### src/rtl/ripple_count_monitor.sv
// Monitors an asynchronous 3-bit up/down ripple counter: synchronizes and deglitches its outputs,
// then checks every accepted step against the counter mode and flags wraps and bad steps.
module ripple_count_monitor #(
    parameter int unsigned STABLE_CYC = 2
) (
    input  logic       clk,
    input  logic       rst_n,
    input  logic [2:0] q_in,
    input  logic       m,
    input  logic       en,
    output logic [2:0] count_out,
    output logic       valid,
    output logic       step_err,
    output logic       wrap,
    output logic [7:0] err_cnt
);

    localparam logic [3:0] StableMax = 4'(STABLE_CYC);
    localparam logic [3:0] StableThr = 4'(STABLE_CYC - 1);
    localparam logic [1:0] FillDone  = 2'd2;

    typedef enum logic [0:0] {
        StInit,
        StTrack
    } state_e;

    logic [2:0] q_s1_q, q_s2_q;
    logic       m_s1_q, m_s2_q;
    logic [1:0] fill_q, fill_d;
    logic [3:0] stab_q, stab_d;
    state_e     state_q, state_d;
    logic [2:0] count_q, count_d;
    logic       valid_q, valid_d;
    logic       step_err_q, step_err_d;
    logic       wrap_q, wrap_d;
    logic [7:0] err_cnt_q, err_cnt_d;

    logic       sync_full;
    logic       stable;
    logic [2:0] expected;

    // Synchronizer contents only become meaningful two edges after reset, so the
    // reset zeros are never mistaken for a stable counter value.
    assign sync_full = (fill_q == FillDone);

    always_comb begin
        fill_d = fill_q;
        if (!sync_full) begin
            fill_d = fill_q + 2'd1;
        end
    end

    // stab_q counts edges s_q has held beyond the one on which it changed.
    always_comb begin
        stab_d = stab_q;
        if (!en || !sync_full || (q_s1_q != q_s2_q)) begin
            stab_d = '0;
        end else if (stab_q != StableMax) begin
            stab_d = stab_q + 4'd1;
        end
    end

    assign stable   = en && sync_full && (stab_q >= StableThr);
    assign expected = m_s2_q ? (count_q + 3'd1) : (count_q - 3'd1);

    always_comb begin
        state_d    = state_q;
        count_d    = count_q;
        valid_d    = 1'b0;
        step_err_d = 1'b0;
        wrap_d     = 1'b0;
        err_cnt_d  = err_cnt_q;
        if (!en) begin
            state_d = StInit;
        end else begin
            unique case (state_q)
                StInit: begin
                    if (stable) begin
                        count_d = q_s2_q;
                        valid_d = 1'b1;
                        state_d = StTrack;
                    end
                end
                StTrack: begin
                    if (stable && (q_s2_q != count_q)) begin
                        count_d = q_s2_q;
                        valid_d = 1'b1;
                        if (q_s2_q != expected) begin
                            step_err_d = 1'b1;
                            if (err_cnt_q != 8'hFF) begin
                                err_cnt_d = err_cnt_q + 8'd1;
                            end
                        end else if ((m_s2_q && (count_q == 3'd7)) ||
                                     (!m_s2_q && (count_q == 3'd0))) begin
                            wrap_d = 1'b1;
                        end
                    end
                end
                default: state_d = StInit;
            endcase
        end
    end

    always_ff @(posedge clk) begin
        if (!rst_n) begin
            q_s1_q     <= '0;
            q_s2_q     <= '0;
            m_s1_q     <= 1'b0;
            m_s2_q     <= 1'b0;
            fill_q     <= '0;
            stab_q     <= '0;
            state_q    <= StInit;
            count_q    <= '0;
            valid_q    <= 1'b0;
            step_err_q <= 1'b0;
            wrap_q     <= 1'b0;
            err_cnt_q  <= '0;
        end else begin
            q_s1_q     <= q_in;
            q_s2_q     <= q_s1_q;
            m_s1_q     <= m;
            m_s2_q     <= m_s1_q;
            fill_q     <= fill_d;
            stab_q     <= stab_d;
            state_q    <= state_d;
            count_q    <= count_d;
            valid_q    <= valid_d;
            step_err_q <= step_err_d;
            wrap_q     <= wrap_d;
            err_cnt_q  <= err_cnt_d;
        end
    end

    assign count_out = count_q;
    assign valid     = valid_q;
    assign step_err  = step_err_q;
    assign wrap      = wrap_q;
    assign err_cnt   = err_cnt_q;

endmodule

### config.mk
export PLATFORM = ihp-sg13g2
export DESIGN_NAME = ripple_count_monitor
export DESIGN_NICKNAME = d
export VERILOG_FILES = /design/src/rtl/ripple_count_monitor.sv
export SDC_FILE = /design/constraint.sdc
export NUM_CORES = 1
export LEC_CHECK = 0
export BUFFER_PORTS_ARGS = -buffer_cell sg13g2_buf_2
export CORE_MARGIN = 30
export CORE_UTILIZATION = 50
export DETAILED_ROUTE_END_ITERATION = 8
export GPL_TIMING_DRIVEN = 0
export PLACE_DENSITY = 0.73
export SETUP_SLACK_MARGIN = 0.2
export SLEW_MARGIN = 30
export SYNTH_ARGS = -nofsm -noshare
export SYNTH_HDL_FRONTEND = slang
export SYNTH_SLANG_ARGS = --single-unit
### constraint.sdc
create_clock -name clk -period 1.5 [get_ports clk]
set_input_delay 0 -clock clk [delete_from_list [all_inputs] [get_ports clk]]
set_output_delay 0 -clock clk [all_outputs]
set_load 0.01 [all_outputs]
Yosys cells after proc, flatten, opt, wreduce, memory -nomap -nowiden
Index checks and enable logic that the tools add are counted.
Widths: inputs -> output; s select.
{ "op_classes": {"addsub": 5, "magnitude_cmp": 1, "n_eq_ne": 9, "muxes": 10, "bitwise": 4, "reduce_logical": 18} }
{ "op_table": {"columns": ["cell", "count"], "rows": [
  ["$mux 3", 3],
  ["$ne 3x3->1", 3],
  ["$add 8x1->8 const B", 1],
  ["$ne 8x8->1 const B", 1],
  ["$pmux 3 s2", 1],
  ["$logic_and 1x1->1", 5],
  ["$mux 1", 5],
  ["$reduce_and 5->1", 1],
  ["$reduce_or 5->1", 1],
  ["$add 4x1->4 const B", 1],
  ["$ge 4x1->1 const B", 1],
  ["$ne 4x2->1 const B", 1],
  ["$not 1->1", 4],
  ["$reduce_and 4->1", 1],
  ["$add 3x1->3 const B", 1],
  ["$eq 3x3->1 const B", 1],
  ["$logic_not 1->1", 3],
  ["$logic_not 3->1", 1],
  ["$logic_or 1x1->1", 3],
  ["$reduce_and 3->1", 1],
  ["$sub 3x1->3 const B", 1],
  ["$add 2x1->2 const B", 1],
  ["$eq 2x2->1 const B", 1],
  ["$ne 2x1->1 const B", 1],
  ["other kinds (4)", 4]
]} }
{ "totals": {"regBits": 29, "input_bits": 7, "output_inout_bits": 14, "wordCells": 59} }

Depth between registers and ports, before layout
Gate-level depths: netlist (run 1).
{ "depth": {"depth_word": 6, "ltp_mapped": 7, "mapped_depth_nobuf": 6} }

Worst setup path before layout (run 1)
OpenSTA, ideal clock, no wires.
{ "synth_timing": {"path_kind": "reg-to-reg", "startpoint": "register count_q[1], in the netlist count_out[1]", "endpoint": "register err_cnt_q[4], in the netlist err_cnt[4]", "setup_ps": 118, "arrival_time_ps": 1142, "required_ps": 1382, "path_slack_ps": 240, "stages_incl_launch_ff": 8, "n_path_buf": 1, "synth_period_minus_slack_ps": 1260, "cell_sequence": "dfrbpq_1 -> xnor2_1 -> xor2_1 -> mux2_1 -> a221oi_1 -> buf_4 -> nand2_2 -> mux2_1"} }
{ "synth_via": {"elab_chain_cells": 4, "elab_cells_between_ends": 7, "cone_classes": "2 x add/sub; 2 x eq/ne; 1 x mux; 2 x reduce/logical"} }
{ "synth_lines": {"columns": ["item", "line", "rtl"], "rows": [
  ["start: declaration", "32", "logic [2:0] count_q, count_d;"],
  ["start signal: assignment", "126", "count_q <= count_d;"],
  ["$sub 3x1->3 / $add 3x1->3 (equally long branches)", "64", "assign expected = m_s2_q ? (count_q + 3'd1) : (count_q - 3'd1);"],
  ["$mux 3", "64", null],
  ["$ne 3x3->1", "88", "if (q_s2_q != expected) begin"],
  ["$reduce_and 5->1 (no source line) (*)", null, null],
  ["end signal: assignment", "130", "err_cnt_q <= err_cnt_d;"],
  ["end: declaration", "36", "logic [7:0] err_cnt_q, err_cnt_d;"]
]} }
Mark *: on every way between the ends. The rest lies on a longest branch, timed or not.
A chain may end at the register's enable or synchronous reset.

Worst setup path after layout (run 1)
Same ends and word-level chain as after synthesis.

==> results of run 1 <==
cell families (layout without fill, tap and decap cells):
group | count (synthesis) | count (layout) | share of synthesized area (%)
AO/OA/AOI/OAI | 14 | 14 | 5.77
XOR/XNOR | 12 | 12 | 7.01
buffers and inverters | 11 | 59 | 2.92
flip-flops | 29 | 29 | 57.2
multiplexers | 6 | 6 | 4.38
other | 1 | 29 | 0.292
AND/OR/NAND/NOR | 60 | 60 | 22.5
flip-flops by register name, summed over array words and instances, names as in the netlist:
signal	flops
err_cnt	8
stab_q	4
count_out	3
q_s1_q	3
q_s2_q	3
fill_q	2
m_s1_q	1
m_s2_q	1
state_q	1
step_err	1
valid	1
wrap	1
area by class of cell:
cell class	instances	share of cell area (%)
Tie cell	29	6.49
Clock buffer	9	4.03
Inverter	8	1.34
Sequential cell	29	43.9
Multi-Input combinational cell	92	30.4
Clock inverter	3	0.503
Buffer	3	0.895
Timing Repair Buffer	36	12.4
cell usage in the layout, fill, tap and decap left out, drive strengths merged:
cell,instances
buf,41
or4,1
o21ai,1
and2,20
tiehi,29
nand3,9
nand2b,2
nor4,1
a21oi,9
nor3,7
nand2,5
xor2,4
mux2,6
a21o,3
and4,2
xnor2,8
nor2b,2
dlygate4sd3,7
nand4,1
dfrbpq,29
inv,11
a221oi,1
nor2,10
synthesized netlist by cell type:
cell	number	share of area, %
a21o_1	3	1.5
a21oi_1	9	3.3
a221oi_1	1	0.58
and2_1	20	7.3
and4_1	1	0.58
and4_2	1	0.66
buf_1	2	0.58
buf_4	1	0.58
dfrbpq_1	29	57
inv_1	8	1.8
mux2_1	6	4.4
nand2_1	3	0.88
nand2_2	2	0.88
nand2b_1	1	0.36
nand2b_2	1	0.58
nand3_1	9	3.3
nand4_1	1	0.44
nor2_1	10	2.9
nor2b_1	2	0.73
nor3_1	6	2.2
nor3_2	1	0.66
nor4_1	1	0.44
o21ai_1	1	0.36
or4_1	1	0.58
tiehi	1	0.29
xnor2_1	8	4.7
xor2_1	4	2.3
power by group:
part | internal [mW] | total (mW) | switching, mW
registers | 1.06 | 1.07 | 0.00742
clock network | 0.225 | 0.411 | 0.187
logic | 0.0315 | 0.0610 | 0.0294
total | 1.32 | 1.54 | 0.223
repair_timing:
item,in CTS,in global routing
cloned,0,0
hold buffers,7,0
gates resized for setup,5,3
pin swaps,10,3
endpoints found under the hold margin,7,0
setup endpoints to repair,6,7
setup buffers,3,2
worst paths after layout:
kind,end,cells past startpoint
worst max-delay path,err_cnt[4]$_SDFFE_PN0P_,8
worst min-delay path,m_s2_q$_SDFF_PN0_,1
worst max register to register,err_cnt[4]$_SDFFE_PN0P_,8
worst min register to register,m_s2_q$_SDFF_PN0_,1
layer usage:
metal	up-vias	wire, µm	track usage, %
Metal5	-	0	0
Metal4	0	157	0
Metal3	34	1440	4.65
Metal2	421	2520	10.3
Metal1	590	-	-
==> impl_metrics.toml, run 1 <==
[sta]
fin_crit_ns = 1.36
setup_ws_ns = 0.138
finalSetupViolCount = 0
max_freq_mhz = 734
rsz0062_at_grt = "yes"
slew_headroom_pct = 92.2
hold_ws_ns = 0.265
tightest_slew_ns = 0.195
hold_viol = 0
setup_tns_ns = 0
maxSlewViolCount = 0
finalCritPeriodShare_pct = 90.8
drv_fanout = 0
fin_skew_ns = 0.00628

[clocking]
cts.sinks = 29
tritoncts = "done"
clock_latency_ns = 0.22
numCtsBuffers = 9
cts-root-buf = "buf_4"
clk_pin_slew_ns = 0.04
cts.path.max_buffers = 2
h-tree-depth = 3

[critical_path]
crit_chain = "xnor2_1 > xor2_1 > mux2_2 > a221oi_1 > buf_4 > buf_16 > nand2_2 > mux2_1"
r2r_start = "count_out[1]$_SDFFE_PN0P_"
slowest_delay_ns = 0.21
crit_arrival_ns = 1.46
worstSetupStartpoint = "count_out[1]$_SDFFE_PN0P_"
cp-start-kind = "register"
critPathTopFamily = "multiplexers"
timing.critical_path.to_type = "register"
worst-path-buf-inv = 2
cp_slowest_cell = "mux2_2"
crit_required_ns = 1.60
reg2reg_slack_ns = 0.14
crit_fanout = 8
worstSetupPathType = "reg2reg"

[min_path]
min_path_type = "reg2reg"
min_from = "m_s1_q$_SDFF_PN0_"

[logic_synthesis]
synth_area_per_cell_um2 = 18.7
seq_area_frac_synth_pct = 57.2
syn_area_um2 = 2490
yosys_warnings = 1
post_synth_num_cell_types = 27
syn_inst = 133
yosys_register_bits = 29

[drt]
final_antenna_net_count = 0
num_vias = 1045
drtPass1Iterations = 4
vias_per_cell = 5.00
drt-total-wl_mm = 4.12
drc = 0
wl_per_cell_um = 19.7
drtIter0Drc = 68

[place]
gp_congestion = 0.482
place_inst = 185
post-place-ws_ns = -0.0372
port-buffer-count = 20
hpwl_mm = 3.03
postPlaceCellArea_um2 = 2900

[finish]
fin_cells = 209
drive_gt1_share_pct = 19.6
final_core_util_pct = 68.0
multiInputGateArea_um2 = 987
synthToLayoutAreaGrowth_pct = 30.5
diodes = 0
ff_latch_area_um2 = 1420
fin_nets = 215
fin_area_um2 = 3240
fillers = 231

[global_route]
grt_max_degree = 9
grt_pass1_wl_mm = 6.63
first_global_vias = 1047
antenna_found_initial = 0
grt_overflow = 0
track_usage_pct = 3.57

[floorplan]
die-area_um2 = 17000
rows = 18
die_width_um = 131
taps = 0
initial_core_util_pct = 52.1
die_h_um = 131
core_area_um2 = 4770
ios = 21

[power_and_ir_drop]
finalPower_mw = 1.54
ir_worst_vdd_v = 0.00459
p_leak_nw = 114
powerDensity_nw_per_um2 = 476

[flow_run]
max_cap_viol_count = 0

[run_status]
run_status = "completed"
(Power assumes the default switching activity.)
==> inputs of run 2 (changes only) <==
CORE_ASPECT_RATIO = 0.9   (was default)
PLACE_DENSITY = 0.76   (was 0.73)
clock period = 1.2 ns   (was 1.5 ns; I/O delays follow)
==> run 2 against run 1 <==
Compared with the run above:
- the flow now finishes with violations (setup timing)
- critical endpoint unchanged
- via count rose by 3.2%
- total power increased by 28%
- register-to-register slack worse by 0.24 ns
- worst setup slack got worse by 0.24 ns
- critical path depth up 1
- hold slack worse by 0.11 ns
- largest cell class unchanged
- flip-flop and latch count stayed put
- first-iteration DRC count down 44%
- clock power grew 35%
- non-clock buffer count up 10
- clock skew is 0.00067 ns lower
- die area barely moved
==> impl_metrics.toml, run 2 (synthesis gave the netlist of run 1 again) <==
[run_status]
run_status = "finished with violations"
violations = "setup timing"

[sta]
maxSlewViolCount = 0
finalSetupViolCount = 6
setup_ws_ns = -0.103
finalCritPeriodShare_pct = 109
hold_viol = 0
fin_crit_ns = 1.30
max_freq_mhz = 767
slew_headroom_pct = 93.9
fin_skew_ns = 0.00561
drv_fanout = 0
tightest_slew_ns = 0.154
rsz0062_at_grt = "yes"
setup_tns_ns = -0.468

[finish]
fin_area_um2 = 3380
largest_reg_flops = 8
layout_common_cells = "29 x tiehi, 25 x buf_2, 24 x dfrbpq_1"
drive_gt1_share_pct = 23.8
fin_nets = 225
layout_commonest_cell = "tiehi"
final_core_util_pct = 71.2
diodes = 0
synthToLayoutAreaGrowth_pct = 36.1

[clocking]
cts-root-buf = "buf_4"
clock_latency_ns = 0.22
h-tree-depth = 3
tritoncts = "done"
clk_pin_slew_ns = 0.04
cts.sinks = 29
cts.path.max_buffers = 2
numCtsBuffers = 9

[global_route]
track_usage_pct = 3.55
grt_pass1_wl_mm = 6.48
antenna_found_initial = 0
grt_overflow = 0
grt_max_degree = 9
first_global_vias = 1085

[critical_path]
slowest_delay_ns = 0.19
worstSetupPathType = "reg2reg"
timing.critical_path.to_type = "register"
crit_required_ns = 1.30
critPathTopFamily = "buffers and inverters"
crit_fanout = 8
cp-start-kind = "register"
crit_arrival_ns = 1.40
worst-path-buf-inv = 3
crit_chain = "buf_2 > and2_1 > a21oi_1 > xnor2_1 > a221oi_1 > buf_4 > buf_8 > nand2_2 > mux2_1"
cp_slowest_cell = "dfrbpq_2"

[drt]
vias_per_cell = 4.83
drc = 0
final_antenna_net_count = 0
wl_per_cell_um = 19.5
num_vias = 1078
drtIter0Drc = 38
metal4_length_um = 62
drt-total-wl_mm = 4.36
metal2_length_mm = 2.54
routed-wl-metal3_mm = 1.75
drtPass1Iterations = 4

[floorplan]
taps = 0
die_h_um = 127
rows = 17
core_area_um2 = 4750
die_width_um = 134
die-area_um2 = 17000
initial_core_util_pct = 52.3
ios = 21

[place]
hpwl_mm = 3.12
postPlaceCellArea_um2 = 2900
port-buffer-count = 20
gp_congestion = 0.497

[power_and_ir_drop]
p_leak_nw = 104
ir_worst_vdd_v = 0.00591
powerDensity_nw_per_um2 = 584

[flow_run]
max_cap_viol_count = 0

[min_path]
min_path_type = "in2reg"
## run 2: cell count changes in the layout (fill, tap and decap cells not counted), moves of 2 or more
cell / previous run / this run
dfrbpq_1: 27 / 24
buf_8: 0 / 2
nor2_2: 0 / 2
nor2_1: 10 / 8
buf_2: 22 / 25
dfrbpq_2: 2 / 5
buf_1: 8 / 17
## run 2: through the flow
step / power [mW] / cells / worst slack, ns / hold WS (ns)
after CTS: 1.98 / 215 / -0.122 / 0.161
final: 1.98 / 223 / -0.103 / 0.156
after global placement: 1.41 / 181 / -0.0881 / 0.156
after detailed placement: 1.41 / 185 / -0.278 / 0.156
after global routing: 2.05 / 223 / -0.165 / 0.149
after floorplan: 1.39 / 161 / -0.0129 / 0.0865
## run 2: area by class of cell
| class | instances | area (µm²) |
|---|---|---|
| fill | 225 | 1370 |
| clock inverter | 3 | 16.3 |
| sequential | 29 | 1430 |
| multi-input combinational | 92 | 1010 |
| timing repair buffer | 46 | 483 |
| tie | 29 | 210 |
| inverter | 8 | 43.5 |
| buffer | 3 | 29.0 |
| clock buffer | 13 | 160 |
## run 2: power by group
part / switching (mW) / internal, mW / total [mW]
clock: 0.237 / 0.318 / 0.555
combinational: 0.0396 / 0.0445 / 0.0841
sequential: 0.00903 / 1.33 / 1.34
## run 2: repair_timing
action,CTS,global route
hold buffers,7,0
setup buffers,7,8
gates resized for setup,7,12
hold endpoints to repair,7,0
setup endpoints to repair,10,14
pin swaps,9,9
## run 2: final timing paths
path | startpoint | end | slack, ns | depth (start not counted)
setup / recovery | count_out[1]$_SDFFE_PN0P_ | err_cnt[4]$_SDFFE_PN0P_ | -0.10 | 9
setup reg to reg | count_out[1]$_SDFFE_PN0P_ | err_cnt[4]$_SDFFE_PN0P_ | -0.10 | 9
hold / removal | en | wrap$_SDFF_PP0_ | 0.16 | 6
hold reg to reg | m_s1_q$_SDFF_PN0_ | m_s2_q$_SDFF_PN0_ | 0.26 | 1
## run 2: routing by layer
layer,vias up,part of all wire [%],track usage (%)
Metal5,-,0,0
Metal1,612,-,-
Metal2,455,58,9.08
Metal3,11,40,5.53
Metal4,0,1.4,0
## run 2: tightest hold or removal path, cell delays in order
cell	delay [ns]
buf_2	0.06
inv_1	0.04
nor3_2	0.04
buf_2	0.10
nand4_1	0.06
nor2_2	0.03
==> inputs of run 3 (changes only) <==
CORE_MARGIN = 18   (was 30)
==> run 3 against run 2 <==
Compared with the run above:
- the flow still finishes with violations (setup timing)
- sequential power barely moved
- cell count unchanged
- hold slack lost 0.081 ns
==> impl_metrics.toml, run 3 (synthesis gave the netlist of run 1 again) <==
[run_status]
run_status = "finished with violations"
violations = "setup timing"

[global_route]
grt_pass1_wl_mm = 6.84
first_global_vias = 1166
antenna_found_initial = 0
track_usage_pct = 5.52
grt_overflow = 0
grt_max_degree = 9

[floorplan]
core_area_um2 = 4750
die-area_um2 = 11400
die_width_um = 110
initial_core_util_pct = 52.3
ios = 21
rows = 17
taps = 0
die_h_um = 103

[flow_run]
max_cap_viol_count = 0

[sta]
maxSlewViolCount = 0
slew_headroom_pct = 93.1
hold_viol = 0
fin_crit_ns = 1.34
tightest_slew_ns = 0.172
finalSetupViolCount = 9
finalCritPeriodShare_pct = 112
max_freq_mhz = 747
drv_fanout = 0
rsz0062_at_grt = "yes"
setup_ws_ns = -0.138
fin_skew_ns = 0.00578

[min_path]
min_from = "en"
hold_end = "state_q$_SDFF_PN0_"
whs_path_depth = 5
min_path_type = "in2reg"

[place]
hpwl_mm = 2.86
postPlaceCellArea_um2 = 2900
place_inst = 185
post-place-ws_ns = -0.306
port-buffer-count = 20
gp_congestion = 0.467

[finish]
layout_common_cells = "29 x tiehi, 23 x dfrbpq_1, 23 x buf_2"
drive_gt1_share_pct = 22.4
fin_cells = 223
final_core_util_pct = 71.0
largest_reg_flops = 8
layout_commonest_cell = "tiehi"
synthToLayoutAreaGrowth_pct = 35.7
fin_nets = 225
diodes = 0
fin_area_um2 = 3370

[drt]
vias_per_cell = 5.06
num_vias = 1128
wl_per_cell_um = 18.7
drtPass1Iterations = 4
drc = 0
drt-total-wl_mm = 4.17
drtIter0Drc = 70
final_antenna_net_count = 0

[clocking]
clk_pin_slew_ns = 0.04
cts-root-buf = "buf_4"
h-tree-depth = 3
tritoncts = "done"
cts.sinks = 29
numCtsBuffers = 9
clock_latency_ns = 0.22
cts.path.max_buffers = 2

[critical_path]
timing.critical_path.to_type = "register"
slowest_delay_ns = 0.20
path_common_cell = "mux2_1"
worstSetupPathType = "reg2reg"
cp_slowest_cell = "dfrbpq_2"
crit_arrival_ns = 1.44
rr_endpoint = "err_cnt[4]$_SDFFE_PN0P_"
reg2reg_slack_ns = -0.14
crit_fanout = 8
r2r_start = "q_s2_q[1]$_SDFF_PN0_"
crit_required_ns = 1.30
crit_chain = "xnor2_1 > xor2_1 > mux2_1 > a221oi_1 > buf_4 > buf_8 > nand2_2 > mux2_1"
cp-start-kind = "register"
reg2reg_depth = 8

[power_and_ir_drop]
finalPower_mw = 1.99
powerDensity_nw_per_um2 = 589
p_leak_nw = 107
ir_worst_vdd_v = 0.00498
[run 3: cell count changes in the layout (fill, tap and decap cells not counted)]
cell	delta
a21oi_1	+1
buf_1	+2
dfrbpq_1	-1
nand2_1	+1
a21oi_2	-1
nand2_2	-1
buf_2	-2
dfrbpq_2	+1
[run 3: area by class of cell]
class | count | area, µm²
clock buffers | 13 | 160
multi-input cells | 92 | 1000
plain buffers | 3 | 29.0
flip-flops and latches | 29 | 1430
fillers | 218 | 1380
inverters | 8 | 43.5
clock inverters | 3 | 16.3
repair buffers | 46 | 479
tie cells | 29 | 210
[run 3: layer usage]
metal,vias up,wire (µm),track usage (%)
Metal1,611,-,-
Metal4,2,115,0.298
Metal3,27,1700,8.23
Metal2,488,2360,14.4
Metal5,-,1,0
[run 3: critical path, delay by kind of cell, from the launching register on]
kind,cells,cell delay [ns]
simple gates,1,0.05
xor+xnor,2,0.27
flops,1,0.20
buf+inv,2,0.22
mux,2,0.33
compound gates,1,0.16
[run 3: how the worst max path moves through the flow]
stage | start | end | slack (ns)
floorplan | count_out[1]$_SDFFE_PN0P_ | err_cnt[4]$_SDFFE_PN0P_ | -0.01
global placement | q_s2_q[1]$_SDFF_PN0_ | err_cnt[4]$_SDFFE_PN0P_ | -0.09
detailed placement | q_s2_q[1]$_SDFF_PN0_ | err_cnt[4]$_SDFFE_PN0P_ | -0.31
CTS | count_out[1]$_SDFFE_PN0P_ | err_cnt[4]$_SDFFE_PN0P_ | -0.15
global route | count_out[1]$_SDFFE_PN0P_ | err_cnt[4]$_SDFFE_PN0P_ | -0.26
finish | q_s2_q[1]$_SDFF_PN0_ | err_cnt[4]$_SDFFE_PN0P_ | -0.14
[run 3: power breakdown]
group / switching [mW] / internal (mW) / total, mW
logic: 0.0398 / 0.0447 / 0.0845
clock network: 0.246 / 0.318 / 0.565
registers: 0.00934 / 1.33 / 1.34
total: 0.296 / 1.69 / 1.99
[run 3: repair_timing]
item / in CTS / in global routing
pin swaps: 5 / 11
resized for setup: 7 / 10
endpoints found under the hold margin: 7 / 0
setup buffers: 5 / 10
cloned: 0 / 0
hold buffers: 7 / 0
setup endpoints to repair: 10 / 18
[run 3: stage by stage]
stage,TNS [ns],hold WS (ns)
floorplan,-0.0256,0.0865
global placement,-0.427,0.155
detailed placement,-1.78,0.156
CTS,-0.835,0.0724
global route,-2.01,0.0720
finish,-0.915,0.0746
